<file path="config.mk">
export PLATFORM = asap7
export DESIGN_NAME = traffic_phase_timer_flat
export DESIGN_NICKNAME = d
export VERILOG_FILES = /design/src/rtl/traffic_phase_timer_if.sv /design/src/rtl/traffic_phase_timer.sv /design/src/flat_wrapper.sv
export SDC_FILE = /design/constraint.sdc
export NUM_CORES = 1
export LEC_CHECK = 0
export BUFFER_PORTS_ARGS = -buffer_cell BUFx2_ASAP7_75t_R
export CAP_MARGIN = 0
export CORE_MARGIN = 1.5
export CORE_UTILIZATION = 60
export CORNER = BC
export CTS_CLUSTER_DIAMETER = 50
export DETAILED_ROUTE_END_ITERATION = 8
export PLACE_DENSITY = 0.81
export SLEW_MARGIN = 5
export SYNTH_ARGS = -nofsm -noshare
export SYNTH_HDL_FRONTEND = slang
export SYNTH_SLANG_ARGS = --single-unit
</file>
<file path="constraint.sdc">
# times in ps, capacitances in fF
create_clock -name clk -period 250 [get_ports clk]
set_input_delay 12.5 -clock clk [delete_from_list [all_inputs] [get_ports clk]]
set_output_delay 12.5 -clock clk [all_outputs]
set_load 2 [all_outputs]
</file>
<file path="src/rtl/traffic_phase_timer_if.sv">
// Lamp/countdown bundle of the traffic phase timer: pedestrian request in, lamps, BCD digits
// and the one-second tick out.
interface traffic_phase_timer_if;
  logic       ped_req;
  logic [2:0] ns_light;
  logic [2:0] ew_light;
  logic [3:0] digit_tens;
  logic [3:0] digit_ones;
  logic       tick;

  modport master (
    input  ped_req,
    output ns_light, ew_light, digit_tens, digit_ones, tick
  );

  modport slave (
    output ped_req,
    input  ns_light, ew_light, digit_tens, digit_ones, tick
  );
endinterface

</file>
<file path="src/rtl/traffic_phase_timer.sv">
// Traffic light sequencer: tick prescaler, six-phase light FSM and a BCD countdown of the
// seconds left in the phase. rst is expected to be released synchronously to clk.
module traffic_phase_timer #(
  parameter int unsigned TICK_DIV    = 50_000_000,
  parameter int unsigned GREEN_TIME  = 30,
  parameter int unsigned YELLOW_TIME = 5,
  parameter int unsigned RED_CLEAR   = 2,
  parameter int unsigned PED_GREEN   = 5
) (
  input  logic                   clk,
  input  logic                   rst,
  traffic_phase_timer_if.master  bus_io
);

  localparam int unsigned PrescW = $clog2(TICK_DIV);
  localparam logic [PrescW-1:0] PrescLast = PrescW'(TICK_DIV - 1);

  // Durations split into BCD digits at elaboration; nothing divides at runtime.
  localparam logic [7:0] GreenBcd  = {4'(GREEN_TIME / 10), 4'(GREEN_TIME % 10)};
  localparam logic [7:0] YellowBcd = {4'(YELLOW_TIME / 10), 4'(YELLOW_TIME % 10)};
  localparam logic [7:0] RedBcd    = {4'(RED_CLEAR / 10), 4'(RED_CLEAR % 10)};
  localparam logic [7:0] PedBcd    = {4'(PED_GREEN / 10), 4'(PED_GREEN % 10)};

  typedef enum logic [2:0] {
    StNsGreen, StNsYellow, StRedA, StEwGreen, StEwYellow, StRedB
  } state_e;

  logic [PrescW-1:0] presc_q, presc_d;
  logic              tick;
  state_e            state_q, state_d;
  logic [3:0]        tens_q, tens_d, ones_q, ones_d;
  logic              ped_pend_q, ped_pend_d;
  logic [2:0]        ns_q, ns_d, ew_q, ew_d;
  logic              is_green, ped_any;

  assign tick    = (presc_q == PrescLast);
  assign presc_d = tick ? '0 : presc_q + 1'b1;

  function automatic state_e next_state(state_e s);
    unique case (s)
      StNsGreen:  return StNsYellow;
      StNsYellow: return StRedA;
      StRedA:     return StEwGreen;
      StEwGreen:  return StEwYellow;
      StEwYellow: return StRedB;
      default:    return StNsGreen;
    endcase
  endfunction

  function automatic logic [7:0] duration(state_e s);
    unique case (s)
      StNsGreen, StEwGreen:   return GreenBcd;
      StNsYellow, StEwYellow: return YellowBcd;
      default:                return RedBcd;
    endcase
  endfunction

  assign is_green = (state_q == StNsGreen) || (state_q == StEwGreen);
  assign ped_any  = ped_pend_q | bus_io.ped_req;

  always_comb begin
    state_d    = state_q;
    tens_d     = tens_q;
    ones_d     = ones_q;
    ped_pend_d = ped_pend_q;
    if (tick) begin
      if ({tens_q, ones_q} == 8'h01) begin
        state_d          = next_state(state_q);
        {tens_d, ones_d} = duration(state_d);
        if ((state_d == StNsYellow) || (state_d == StEwYellow)) begin
          ped_pend_d = 1'b0;
        end
      end else if (is_green && ped_any && ({tens_q, ones_q} > PedBcd)) begin
        {tens_d, ones_d} = PedBcd;
        ped_pend_d       = 1'b0;
      end else if (ones_q == 4'd0) begin
        ones_d = 4'd9;
        tens_d = tens_q - 4'd1;
      end else begin
        ones_d = ones_q - 4'd1;
      end
    end
    // A new request in the same cycle outranks any clear above.
    if (bus_io.ped_req) begin
      ped_pend_d = 1'b1;
    end
  end

  always_comb begin
    ns_d = 3'b100;
    ew_d = 3'b100;
    unique case (state_d)
      StNsGreen:  ns_d = 3'b001;
      StNsYellow: ns_d = 3'b010;
      StEwGreen:  ew_d = 3'b001;
      StEwYellow: ew_d = 3'b010;
      default: ;
    endcase
  end

  always_ff @(posedge clk or posedge rst) begin
    if (rst) begin
      presc_q          <= '0;
      state_q          <= StNsGreen;
      {tens_q, ones_q} <= GreenBcd;
      ped_pend_q       <= 1'b0;
      ns_q             <= 3'b001;
      ew_q             <= 3'b100;
    end else begin
      presc_q    <= presc_d;
      state_q    <= state_d;
      tens_q     <= tens_d;
      ones_q     <= ones_d;
      ped_pend_q <= ped_pend_d;
      ns_q       <= ns_d;
      ew_q       <= ew_d;
    end
  end

  assign bus_io.ns_light   = ns_q;
  assign bus_io.ew_light   = ew_q;
  assign bus_io.digit_tens = tens_q;
  assign bus_io.digit_ones = ones_q;
  assign bus_io.tick       = tick;

endmodule

</file>
<file path="src/flat_wrapper.sv">
// flat-port wrapper written by rule: the top's interface ports become plain ports
module traffic_phase_timer_flat 
#(
  parameter int unsigned TICK_DIV    = 50_000_000,
  parameter int unsigned GREEN_TIME  = 30,
  parameter int unsigned YELLOW_TIME = 5,
  parameter int unsigned RED_CLEAR   = 2,
  parameter int unsigned PED_GREEN   = 5
)
  (clk, rst, bus_io_ped_req, bus_io_ns_light, bus_io_ew_light, bus_io_digit_tens, bus_io_digit_ones, bus_io_tick);
  traffic_phase_timer_if bus_io_i ();
  input  logic clk;
  input  logic rst;
  input wire logic [$bits(bus_io_i.ped_req)-1:0] bus_io_ped_req;
  output wire logic [$bits(bus_io_i.ns_light)-1:0] bus_io_ns_light;
  output wire logic [$bits(bus_io_i.ew_light)-1:0] bus_io_ew_light;
  output wire logic [$bits(bus_io_i.digit_tens)-1:0] bus_io_digit_tens;
  output wire logic [$bits(bus_io_i.digit_ones)-1:0] bus_io_digit_ones;
  output wire logic [$bits(bus_io_i.tick)-1:0] bus_io_tick;
  assign bus_io_i.ped_req = bus_io_ped_req;
  assign bus_io_ns_light = bus_io_i.ns_light;
  assign bus_io_ew_light = bus_io_i.ew_light;
  assign bus_io_digit_tens = bus_io_i.digit_tens;
  assign bus_io_digit_ones = bus_io_i.digit_ones;
  assign bus_io_tick = bus_io_i.tick;
  traffic_phase_timer #(.TICK_DIV(TICK_DIV), .GREEN_TIME(GREEN_TIME), .YELLOW_TIME(YELLOW_TIME), .RED_CLEAR(RED_CLEAR), .PED_GREEN(PED_GREEN)) u_core (.clk(clk), .rst(rst), .bus_io(bus_io_i));
endmodule
</file>
<file path="asap7_excerpts/config.mk">
# Excerpt of asap7/config.mk
# The design's config.mk overrides what is set with ?=.
export DONT_USE_CELLS          = *x1p*_ASAP7* *xp*_ASAP7*
export DONT_USE_CELLS          += SDF* ICG*
export PLACE_DENSITY ?= 0.60
export MIN_ROUTING_LAYER       ?= M2
export MIN_CLK_ROUTING_LAYER   ?= M4
export MAX_ROUTING_LAYER       ?= M7
</file>
<file path="asap7_excerpts/tech.lef">
# Excerpt of asap7/lef/asap7_tech_1x_201209.lef
LAYER M2
  TYPE ROUTING ;
  DIRECTION HORIZONTAL ;
  WIDTH 0.018 ;
  PITCH 0.045 0.036 ;
END M2
LAYER M3
  TYPE ROUTING ;
  DIRECTION VERTICAL ;
  PITCH 0.036 ;
  WIDTH 0.018 ;
END M3
LAYER M4
  TYPE ROUTING ;
  DIRECTION HORIZONTAL ;
  PITCH 0.048 ;
  WIDTH 0.024 ;
END M4
LAYER M5
  TYPE ROUTING ;
  DIRECTION VERTICAL ;
  PITCH 0.048 ;
  WIDTH 0.024 ;
END M5
LAYER M6
  TYPE ROUTING ;
  DIRECTION HORIZONTAL ;
  PITCH 0.064 ;
  WIDTH 0.032 ;
END M6
LAYER M7
  TYPE ROUTING ;
  DIRECTION VERTICAL ;
  PITCH 0.064 ;
  WIDTH 0.032 ;
  TYPE ROUTING ;
  DIRECTION VERTICAL ;
END M7
# Excerpt of asap7/lef/asap7sc7p5t_28_R_1x_220121a.lef
SITE asap7sc7p5t
  CLASS CORE ;
  SIZE 0.054 BY 0.270 ;
END asap7sc7p5t
</file>
<file path="asap7_excerpts/setRC.tcl">
# Excerpt of asap7/setRC.tcl
# kohm/um and fF/um, for estimates until the routed wires are extracted.
set_layer_rc -layer M2 -resistance 4.62311E-02 -capacitance 1.84542E-01
set_layer_rc -layer M3 -resistance 3.63251E-02 -capacitance 1.53955E-01
set_layer_rc -layer M4 -resistance 2.03083E-02 -capacitance 1.89434E-01
set_layer_rc -layer M5 -resistance 1.93005E-02 -capacitance 1.71593E-01
set_layer_rc -layer M6 -resistance 1.18619E-02 -capacitance 1.76146E-01
set_layer_rc -layer M7 -resistance 1.25311E-02 -capacitance 1.47030E-01
set_wire_rc -signal -resistance 3.23151E-02 -capacitance 1.73323E-01
set_wire_rc -clock -resistance 5.13971E-02 -capacitance 1.44549E-01
</file>
<file path="asap7_excerpts/cells.lib">
/* Parts of the Liberty data used for synthesis and timing (excerpt, values as in the source). It
   holds, for a selection of cell families, the type with the most total area after synthesis of run
   1. It also covers part of the worst setup path after synthesis of run 1. Delay tables are given
   for some arcs of that path, cut to the rows and columns near its slews and loads. Further tables
   are examples, with their first few index points only. Units and nominal conditions, the same in
   each file, are given once. Everything else is left out. */
/* asap7/lib/NLDM/asap7sc7p5t_INVBUF_RVT_FF_nldm_220122.lib.gz */
library (asap7sc7p5t_INVBUF_RVT_FF_nldm_211120) {
  delay_model : table_lookup;
  capacitive_load_unit (1,ff);
  leakage_power_unit : "1pW";
  time_unit : "1ps";
  voltage_unit : "1V";
  nom_temperature : 0;
  nom_voltage : 0.77;
  operating_conditions (PVT_0P77V_0C) {
    process : 1;
    temperature : 0;
    voltage : 0.77;
  }
  cell (INVx1_ASAP7_75t_R) {
    area : 0.04374;
    leakage_power () {
      value : 32.6162;
    }
    pin (Y) {
      direction : output;
      function : "!A";
    }
    pin (A) {
      direction : input;
      capacitance : 0.683716;
    }
  }
}
/* asap7/lib/NLDM/asap7sc7p5t_OA_RVT_FF_nldm_211120.lib.gz */
library (asap7sc7p5t_OA_RVT_FF_nldm_211120) {
  cell (OAI21x1_ASAP7_75t_R) {
    area : 0.11664;
    leakage_power () {
      value : 91.5746;
    }
    pin (Y) {
      direction : output;
      function : "(!A1 * !A2) + (!B)";
    }
    pin (A1) {
      direction : input;
      capacitance : 1.23921;
    }
    pin (A2) {
      direction : input;
      capacitance : 1.07892;
    }
    pin (B) {
      direction : input;
      capacitance : 1.37889;
    }
  }
}
/* asap7/lib/NLDM/asap7sc7p5t_SIMPLE_RVT_FF_nldm_211120.lib.gz */
library (asap7sc7p5t_SIMPLE_RVT_FF_nldm_250407) {
  lu_table_template (delay_template_7x7) {
    variable_1 : input_net_transition;
    variable_2 : total_output_net_capacitance;
  }
  cell (OR3x1_ASAP7_75t_R) {
    area : 0.08748;
    cell_leakage_power : 72.8067;
    leakage_power () {
      value : 72.8067;
    }
    pin (Y) {
      direction : output;
      function : "(A) + (B) + (C)";
      timing () {
        related_pin : "B";
        timing_sense : positive_unate;
        timing_type : combinational;
        cell_fall (delay_template_7x7) {
          index_1 ("20, 40, 80");
          index_2 ("1.44, 2.88, 5.76");
          values ( \
            "25.0305, 29.2927, 36.6892", \
            "28.6273, 33.0291, 40.5594", \
            "34.216, 38.7115, 46.3394" \
          );
        }
      }
      timing () {
        related_pin : "C";
        timing_sense : positive_unate;
        timing_type : combinational;
        cell_fall (delay_template_7x7) {
          index_1 ("20, 40, 80");
          index_2 ("1.44, 2.88");
          values ( \
            "24.8895, 29.1497", \
            "27.5249, 31.9081", \
            "31.6153, 36.1276" \
          );
        }
      }
    }
    pin (A) {
      direction : input;
      capacitance : 0.653695;
    }
    pin (B) {
      direction : input;
      capacitance : 0.613187;
    }
    pin (C) {
      direction : input;
      capacitance : 0.646268;
    }
  }
  cell (OR4x2_ASAP7_75t_R) {
    area : 0.11664;
    pin (Y) {
      direction : output;
      function : "(A) + (B) + (C) + (D)";
      timing () {
        related_pin : "C";
        timing_sense : positive_unate;
        timing_type : combinational;
        cell_fall (delay_template_7x7) {
          index_1 ("20, 40, 80");
          index_2 ("2.88, 5.76");
          values ( \
            "37.0467, 42.2917", \
            "40.4303, 45.6838", \
            "45.891, 51.3268" \
          );
        }
      }
    }
    pin (A) {
      direction : input;
      capacitance : 0.656953;
    }
    pin (B) {
      direction : input;
      capacitance : 0.61397;
    }
    pin (C) {
      direction : input;
      capacitance : 0.611683;
    }
    pin (D) {
      direction : input;
      capacitance : 0.629715;
    }
  }
  cell (XOR2x2_ASAP7_75t_R) {
    area : 0.16038;
    cell_leakage_power : 157.72;
    leakage_power () {
      value : 157.72;
    }
    pin (Y) {
      direction : output;
      function : "(A * !B) + (!A * B)";
      timing () {
        related_pin : "B";
        timing_sense : non_unate;
        timing_type : combinational;
        cell_rise (delay_template_7x7) {
          index_1 ("10, 20");
          index_2 ("1.44, 2.88, 5.76");
          values ( \
            "25.3921, 28.0178, 32.4869", \
            "28.3523, 30.9757, 35.4471" \
          );
        }
      }
    }
    pin (A) {
      direction : input;
      capacitance : 0.995826;
    }
    pin (B) {
      direction : input;
      capacitance : 1.08174;
    }
  }
}
/* asap7/lib/NLDM/asap7sc7p5t_SEQ_RVT_FF_nldm_220123.lib */
library (asap7sc7p5t_SEQ_RVT_FF_nldm_220123) {
  lu_table_template (delay_template_7x7) {
    variable_1 : input_net_transition;
    variable_2 : total_output_net_capacitance;
  }
  power_lut_template (passive_power_template_7x1) {
    variable_1 : input_transition_time;
  }
  cell (DFFASRHQNx1_ASAP7_75t_R) {
    area : 0.37908;
    leakage_power () {
      value : 190.671;
    }
    pin (QN) {
      direction : output;
      function : "IQN";
      timing () {
        related_pin : "CLK";
        timing_sense : non_unate;
        timing_type : rising_edge;
        cell_fall (delay_template_7x7) {
          index_1 ("5, 10");
          index_2 ("1.44, 2.88, 5.76");
          values ( \
            "40.4407, 46.7566, 56.3899", \
            "41.9779, 48.2945, 57.9249" \
          );
        }
      }
    }
    pin (CLK) {
      direction : input;
      capacitance : 0.503152;
      internal_power () {
        when : "(!D * !RESETN * !SETN * !QN)";
        rise_power (passive_power_template_7x1) {
          index_1 ("5, 10, 20");
          values ( \
            "0.3345, 0.32966, 0.324972" \
          );
        }
      }
    }
    pin (D) {
      direction : input;
      capacitance : 0.623429;
    }
    pin (RESETN) {
      direction : input;
      capacitance : 0.802909;
    }
    pin (SETN) {
      direction : input;
      capacitance : 1.16446;
    }
    ff (IQN,IQNN) {
      clear : "!SETN";
      clocked_on : "CLK";
      next_state : "!D";
      preset : "!RESETN";
    }
  }
}
</file>
; ---- Cells and area after synthesis of run 1, for the excerpt's cell types
[synth_cell_usage]
columns = cell, count, area_um2
row1 = DFFASRHQNx1, 44, 16.680
row2 = OAI21x1, 16, 1.866
row3 = OR3x1, 17, 1.487
row4 = INVx1, 32, 1.400
row5 = XOR2x2, 8, 1.283
row6 = OR4x2, 3, 0.350
row7 = other types (27), 127, 12.889
row8 = total, 247, 35.954

; ---- Slew, load and delay along the worst setup path after synthesis of run 1
; Ideal clock, no wire load.
[synth_path_start]
path_kind = reg2reg
launch_clk_at_ps = 0.0
[synth_arcs]
columns = cell, pins, edge_in_out, input_slew_ps, load_fF, arc_delay_ps, out_arrival_ps
row1 = DFFASRHQNx1, CLK to QN, rise to fall, 0.0, 4.15, 49.5, 49.5
row2 = OR4x2, A to Y, fall to fall, 32.9, 5.07, 42.4, 91.9
row3 = OR4x2, C to Y, fall to fall, 21.7, 5.13, 41.4, 133.3
row4 = OR3x1, B to Y, fall to fall, 21.9, 5.24, 35.7, 169.0
row5 = OR3x1, C to Y, fall to fall, 30.2, 1.68, 26.9, 196.0
row6 = XOR2x2, B to Y, fall to rise, 13.9, 0.62, 25.0, 221.0
[synth_path_end]
arrival_ps = 221.0
required_ps = 235.3
slack_ps = 14.3

==> results of run 1 <==
==> registers in the layout (all words and copies together) (netlist names) <==
| name | flops |
|---|---|
| u_core.presc_q | 26 |
| u_core.bus_io.digit_ones | 4 |
| u_core.bus_io.digit_tens | 4 |
| u_core.bus_io.ew_light | 3 |
| u_core.bus_io.ns_light | 3 |
| u_core.state_q | 3 |
| u_core.ped_pend_q | 1 |
==> what timing repair did <==
item                                    in CTS  in global routing
hold buffers                                 3                  0
endpoints found under the hold margin       11                  0
endpoints found under the setup margin       0                  0
setup buffers                                0                  0
==> layout make-up <==
class,count,area share
multi-input combinational,161,0.400
tie,44,0.0451
timing repair buffer,40,0.0752
clock buffer,6,0.0140
sequential,44,0.391
inverter,32,0.0328
tap,56,0.0383
clock inverter,2,0.00376
==> worst max-delay path, stage by stage, from the launching register on <==
cell	delay [ps]
DFFASRHQNx1	53
OR4x2	35
OR4x2	41
OR3x1	38
OR3x1	28
XOR2x2	26
==> cell families (layout without fill, tap and decap cells) <==
group,Yosys count,after routing
simple gates,94,94
compound gates,54,54
flops,44,44
buf+inv,41,80
xor+xnor,13,13
other cells,1,44
==> report_power, final <==
| part | total [uW] | leakage (uW) | internal, uW | switching, uW |
|---|---|---|---|---|
| clock | 152 | 0.000560 | 59.6 | 92.3 |
| sequential | 157 | 0.00463 | 157 | 0 |
| combinational | 14.6 | 0.0181 | 2.27 | 12.3 |
==> worst paths after layout <==
kind	from	endpoint	slack, ps	cells after the start
worst max register to register	u_core.presc_q[2]	u_core.presc_q[16]	15	5
worst max-delay path	u_core.presc_q[2]	u_core.presc_q[16]	15	5
max in group asynchronous	rst	u_core.presc_q[20]	180	4
min in group clk	bus_io_ped_req	u_core.ped_pend_q	2	5
worst min-delay path	rst	u_core.bus_io.ew_light[0]	-0.5	3
worst min register to register	u_core.ped_pend_q	u_core.ped_pend_q	39	1
==> cell usage in the layout (no fill, tap or decap) <==
cell type    instances
INVx1               32
OR3x2                1
XOR2x2               8
OR4x1                7
OA211x2              4
XNOR2x2              4
OR4x2                3
INVx3                1
NOR2x1               3
NAND2x1             14
OR3x1               17
AO32x1               1
OA21x2               9
OR3x4                1
BUFx2               25
XNOR2x1              1
BUFx12               1
AO22x2               1
OAI21x1             16
BUFx3               20
TIEHIx1             44
OR2x2                2
AND5x1               3
OR5x1                9
AOI21x1              7
AND4x1               5
OAI22x1              1
OR2x4                1
DFFASRHQNx1         44
NOR3x1               2
AO221x1              2
AO21x1              13
INVx4                1
AND2x2              13
AND3x1              13
==> metal layers <==
metal	track usage	wire (um)	up-vias	part of all wire
M1	-	-	980	-
M2	0.154	226	1430	0.36
M3	0.153	340	150	0.54
M4	0.0164	51	21	0.081
M5	0.0177	13	0	0.021
M6	0	0	0	0
M7	0	0	-	0
==> metrics by stage <==
step                area [um^2]  setup slack, ps  hold slack, ps
floorplan                  37.8             14.3            11.7
global placement           41.7             23.8            25.4
detailed placement         41.7             21.2            25.7
CTS                        42.7             16.1           0.557
global route               42.7             9.77           0.575
finish                     42.7             14.8          -0.462
==> results.txt, run 1 <==
XOR/XNOR Fraction of Synth Area = 0.0584
Die area = 115 um^2
Die X = 10.7 um
Drt drc = 0
Violated checks = negative hold slack
Yosys top cell area share = 0.464
Initial Utilization = 0.616
Area of the multi-input gates = 17.1 um^2
Ports = 18
First-pass GRT wire length = 1.05 mm
Slew @ Worst Pin = 106 ps
Complex-gate fraction of the synthesized area = 0.164
Final setup violation count = 0
Required @ worst endpoint = 278 ps
Max VDD drop = 2680 uV
Grt ovf = 0
Setup TNS = 0 ps
Synth Flop Type = DFFASRHQNx1
Worst Skew = 3.93 ps
PostCTS Resize Cnt = 0
Library cells used by synthesis = 33
Async SR Flop Fraction = 1.00
Die height = 10.7 um
CTS HTree Levels = 2
Min Tclk post-route = 235 ps
Final cell count without fillers = 385
Via-to-Cell Ratio = 6.70
Clock buffer count from CTS = 5
Static Leakage = 0.0233 uW
Status = finished with violations
Adder-Cell Fraction of Synth Area = 0
Flops & latches, synth = 44
Routed WL = 632 um
Critical Path Fanout Max = 6
TritonRoute pass-1 iters = 2
Cells after synthesis = 247
Slew Viols, Final = 0
Net count, final = 331
Worst Path Class, Setup = reg2reg
Root buffer cell = BUFx2
Num Clock Sinks = 44
IO Port Bufs = 17
Vias in the first global route = 2319
Tcrit/Tclk final = 0.941
Startpoint Class = flop
Post-route ant nets = 0
Core outline area = 58.4 um^2
FILL cells = 336
Mean Syn Cell Area = 0.146 um^2
Max clock buf depth = 2
Largest net degree at the start of global routing = 22
Via Count = 2581
Simple-gate share of the synthesized area = 0.252
Synth Cell Area = 36.0 um^2
Cell Rows = 28
Share of the yosys chip area belonging to registers = 0.464
Max-cap violations = 0
Final Wtd Congestion = 0.549
Layout cell share with drive strength beyond 1 = 0.289
CTS tree = built
Clk slew on worst S/H paths = 32 ps
Overall Power = 324 uW
Hold Violations, Final = 2
P&R area growth vs syn = 18.7%
Yosys synthesis warning count = 1
Pwr Density = 7580 nW/um^2
Dpl cells = 374
Unrepaired setup endpoints after global routing = no
WL/cell = 1.64 um
Clock latency on the worst-skew pair = 42 ps
HP Class = in2async
ANT cells = 0
Achievable Freq = 4250 MHz
Dpl hpwl = 485 um
GRT Total Usage = 0.0705
Synth area leaders = DFFASRHQNx1 (46%), OAI21x1 (5.2%), OR3x1 (4.1%), INVx1 (3.9%), XOR2x2 (3.6%)
Largest family of logic cells by synthesized area = simple AND/OR/NAND/NOR gates
Worst slew margin = 0.668
Final Util = 0.731
Top-count cell post-synth = DFFASRHQNx1
Critical path data arrival time = 264 ps
Cell accounting for the most synthesized area = DFFASRHQNx1
Seq. cell area = 16.7 um^2
Starting DRT DRC Count = 47
Endpoint class of the critical path = flop
Hold slack = -0.462 ps
Synth cell count leaders = DFFASRHQNx1 (44), INVx1 (32), OR3x1 (17), OAI21x1 (16), NAND2x1 (14)
Power figures use the tool's default switching activity.
==> run 2, diff against run 1 <==
Settings changed: BUFFER_PORTS_ARGS -buffer_cell BUFx2_ASAP7_75t_R to not set, CORE_UTILIZATION 60 to 63, DONT_BUFFER_PORTS set to 1.
==> run 2 against run 1 <==
Compared with the run above:
- the flow now finishes without violations
- sequential share of layout area increased by 0.96 points
- critical path depth unchanged
- flip-flop and latch count did not move
- utilization increased by 3.0 points
- global-route usage grew 0.12 points
- combinational power rose by 3%
- non-clock buffer count down 15
- critical path type unchanged
- largest cell class unchanged
- highest routed layer unchanged
==> results.txt, run 2 (synthesized netlist as in run 1, its figures left out) <==
PostCTS Resize Cnt = 0
Required @ worst endpoint = 279 ps
Die X = 10.6 um
Largest net degree at the start of global routing = 18
Dpl hpwl = 480 um
Most frequent cells in the layout = DFFASRHQNx1 (44), TIEHIx1 (44), INVx1 (32), OR3x1 (17), BUFx3 (17)
Critical path data arrival time = 273 ps
Achievable Freq = 4100 MHz
Endpoint class of the critical path = flop
Grt ovf = 0
ANT cells = 0
Hold Violations, Final = 0
Status = completed
Vias in the first global route = 2339
Final instance area = 41.7 um^2
Drt drc = 0
Slew Viols, Final = 0
Max VDD drop = 2150 uV
Ports = 18
Largest Register = u_core.presc_q
IO Port Bufs = 0
Slew @ Worst Pin = 58.7 ps
Startpoint Class = flop
HP Class = in2reg
Initial Utilization = 0.657
WL/cell = 1.69 um
Clock buffer count from CTS = 5
P&R area growth vs syn = 15.9%
Clk slew on worst S/H paths = 32 ps
Via Count = 2574
First-pass GRT wire length = 1.05 mm
FILL cells = 274
GRT Total Usage = 0.0717
TritonRoute pass-1 iters = 4
CTS tree = built
Post-route ant nets = 0
Root buffer cell = BUFx2
Cell Rows = 27
Num Clock Sinks = 44
Worst Skew = 4.65 ps
Layout cell share with drive strength beyond 1 = 0.255
Hold slack = 2.66 ps
Max clock buf depth = 2
Core outline area = 54.7 um^2
Unrepaired setup endpoints after global routing = no
Static Leakage = 0.0221 uW
CTS HTree Levels = 2
Min Tclk post-route = 244 ps
Final setup violation count = 0
Placed instance area = 40.1 um^2
Starting DRT DRC Count = 48
Max-cap violations = 0
Die height = 10.6 um
Die area = 111 um^2
Pwr Density = 8350 nW/um^2
Largest register FFs = 26
Routed WL = 623 um
Worst Path Class, Setup = reg2reg
Final Wtd Congestion = 0.536
Net count, final = 316
Tcrit/Tclk final = 0.977
Clock latency on the worst-skew pair = 42 ps
Setup TNS = 0 ps
Via-to-Cell Ratio = 6.99
Worst slew margin = 0.817
Critical Path Fanout Max = 6
==> run 2: cell count changes in the layout (fill, tap and decap cells not counted), sizes merged <==
cell / previous run / this run
INV: 34 / 33
BUF: 46 / 32
==> run 2: per-stage QoR <==
| step | util | worst slack (ps) | cells | power [uW] |
|---|---|---|---|---|
| after detailed placement | 0.734 | 11.9 | 352 | 175 |
| after global placement | 0.734 | 15.3 | 352 | 175 |
| after global routing | 0.761 | 0.300 | 368 | 357 |
| after CTS | 0.761 | 6.45 | 368 | 347 |
| after floorplan | - | 14.3 | 290 | 173 |
| final | 0.761 | 5.86 | 368 | 348 |
==> run 2: worst paths after layout <==
| kind | depth (start not counted) | end | startpoint | slack [ps] |
|---|---|---|---|---|
| worst max-delay path | 5 | u_core.presc_q[16] | u_core.presc_q[0] | 6 |
| worst min-delay path | 3 | u_core.bus_io.digit_ones[3] | bus_io_ped_req | 3 |
| worst max register to register | 5 | u_core.presc_q[16] | u_core.presc_q[0] | 6 |
| worst min register to register | 0 | u_core.presc_q[0] | u_core.presc_q[0] | 41 |
| max in group asynchronous | 5 | u_core.bus_io.digit_tens[2] | rst | 198 |
| min in group asynchronous | 4 | u_core.bus_io.ew_light[2] | rst | 6 |
==> run 2: worst max-delay path, cell delays in order, from the launching register on <==
cell and delay [ps]:
DFFASRHQNx1 59, OR4x2 38, OR4x2 42, OR3x1 38
OR3x1 28, XOR2x2 26
==> run 2: cell type report <==
class | instances | area, um^2 | area share
well taps | 54 | 1.57 | 0.0378
repair buffers | 25 | 2.07 | 0.0497
flip-flops and latches | 44 | 16.7 | 0.400
clock buffers | 7 | 0.831 | 0.0200
clock inverters | 1 | 0.102 | 0.00245
multi-input cells | 161 | 17.1 | 0.410
inverters | 32 | 1.40 | 0.0336
tie cells | 44 | 1.92 | 0.0462
==> run 2: per-layer routing <==
metal / part of all wire / wire length (um) / global-route usage / vias up
M3: 0.54 / 335 / 0.158 / 160
M2: 0.35 / 216 / 0.154 / 1444
M6: 0 / 0 / 0 / 0
M1: - / - / - / 950
M5: 0.016 / 10 / 0.0158 / 0
M7: 0 / 0 / 0 / -
M4: 0.096 / 60 / 0.0185 / 20
==> run 2: timing repair <==
item / in CTS / in global routing
setup buffers: 0 / 0
hold buffers: 8 / 0
hold endpoints to repair: 15 / 0
==> run 2: power by group <==
part / internal (uW) / switching [uW] / leakage [uW]
clock: 85.3 / 90.2 / 0.000756
combinational: 2.75 / 12.3 / 0.0167
sequential: 157 / 0 / 0.00463
total: 245 / 102 / 0.0221
==> run 3, diff against run 2 <==
Settings changed: PLACE_DENSITY 0.81 to 0.86.
==> run 3 against run 2 <==
Compared with the run above:
- final cell count is 0.54% higher
- die area stayed put
- critical path depth is 1 higher
- register-to-register slack better by 9.6 ps
- clock skew is 0.69 ps lower
- first-iteration DRC count is 29% higher
- global-route usage is 0.16 points higher
- sequential share of layout area is 0.056 points lower
- flip-flop and latch count stayed put
- wire length is 2.2% higher
- total power is 8.2% lower
==> results.txt, run 3 (synthesized netlist as in run 1, its figures left out) <==
Overall Power = 319 uW
Worst Skew = 3.96 ps
Clk slew on worst S/H paths = 31 ps
Final setup violation count = 0
Most used cell, CP = OR4x2
Crit-path cells = OR4x2, OR4x2, OR3x1, BUFx6f, OAI21x1, AND3x1
Via-to-Cell Ratio = 6.88
WL/cell = 1.72 um
Die area = 111 um^2
Via Count = 2544
Vias in the first global route = 2337
Clock latency on the worst-skew pair = 40 ps
Hold Violations, Final = 0
Net count, final = 318
Sum of routed wire segments on M2 = 214 um
Dpl cells = 355
Max-cap violations = 0
Hold slack = 0.477 ps
Cell Rows = 27
Die X = 10.6 um
Static Leakage = 0.0224 uW
Worst slew margin = 0.812
Largest Register = u_core.presc_q
Endpoint class of the critical path = flop
Max VDD drop = 2910 uV
Crit path max-delay family = simple AND/OR/NAND/NOR gates
P&R area growth vs syn = 16.0%
Count of buffer and inverter cells on the critical path = 1
Critical path data arrival time = 262 ps
Final cell count without fillers = 370
IO Port Bufs = 0
Required @ worst endpoint = 277 ps
GRT Total Usage = 0.0733
Final instance area = 41.7 um^2
Slowest-stage cell, CP = DFFASRHQNx1
Layout cell share with drive strength beyond 1 = 0.259
Clock buffer count from CTS = 5
Routed WL = 637 um
Largest register FFs = 26
Core outline area = 54.7 um^2
Startpoint Class = flop
TritonRoute pass-1 iters = 2
Unrepaired setup endpoints after global routing = no
Slew Viols, Final = 0
M3 Routed Length = 342 um
Dpl hpwl = 488 um
CTS HTree Levels = 2
Grt ovf = 0
Initial Utilization = 0.657
Slew @ Worst Pin = 60.1 ps
Root buffer cell = BUFx2
Most frequent cells in the layout = DFFASRHQNx1 (44), TIEHIx1 (44), INVx1 (32), BUFx3 (19), OR3x1 (17)
Tcrit/Tclk final = 0.938
Ports = 18
Final Wtd Congestion = 0.542
Setup TNS = 0 ps
Achievable Freq = 4260 MHz
Starting DRT DRC Count = 62
Largest stage delay, worst path = 52 ps
Largest net degree at the start of global routing = 19
Num Clock Sinks = 44
ANT cells = 0
Min Tclk post-route = 234 ps
Placed instance area = 40.5 um^2
Pwr Density = 7660 nW/um^2
Wire length on M4 = 64 um
Die height = 10.6 um
Post-route ant nets = 0
First-pass GRT wire length = 1.07 mm
HP Class = in2reg
Critical Path Fanout Max = 8
Worst Path Class, Setup = reg2reg
Drt drc = 0
Max clock buf depth = 2
CTS tree = built
Status = completed
run 3: repair_timing:
item / in CTS / in global routing
setup buffers: 0 / 0
hold buffers: 7 / 0
hold endpoints to repair: 15 / 0
resized for setup: 0 / 0
run 3: metrics by stage:
stage / setup slack [ps] / utilization
after floorplan: 14.3 / -
after global placement: 23.5 / 0.739
after detailed placement: 21.0 / 0.739
after CTS: 16.9 / 0.762
after global routing: 8.90 / 0.762
final: 15.5 / 0.762
run 3: report_power, final:
group	switching, uW	internal [uW]
Combinational	12.4	2.49
Sequential	0	157
Clock	85.7	61.6
Total	98.1	221
run 3: final timing paths:
check,start,endpoint,slack (ps),cells after the start
max,u_core.presc_q[2],u_core.presc_q[21],16,6
max in group asynchronous,rst,u_core.presc_q[11],198,5
max reg2reg,u_core.presc_q[2],u_core.presc_q[21],16,6
min reg2reg,u_core.bus_io.digit_tens[2],u_core.bus_io.digit_tens[2],45,1
min,bus_io_ped_req,u_core.ped_pend_q,0.5,5
min in group asynchronous,rst,u_core.bus_io.digit_tens[1],7,4
run 3: tightest hold or removal path: stages:
cell and delay, ps:
BUFx2 10, INVx1 5, BUFx2 12, OAI21x1 5, BUFx2 12
run 3: per-layer routing:
layer,global-route usage,vias to the layer above,part of all wire
M6,0,0,0
M2,0.156,1401,0.34
M5,0.0165,0,0.024
M1,-,955,-
M7,0,-,0
M3,0.161,168,0.54
M4,0.0189,20,0.10
run 3: area by class of cell:
class,instances,area (um^2)
Timing Repair Buffer,27,2.32
Tap cell,54,1.57
Fill cell,262,13.0
Clock buffer,7,0.671
Sequential cell,44,16.7
Tie cell,44,1.92
Multi-Input combinational cell,161,17.1
Inverter,32,1.40
Clock inverter,1,0.0729
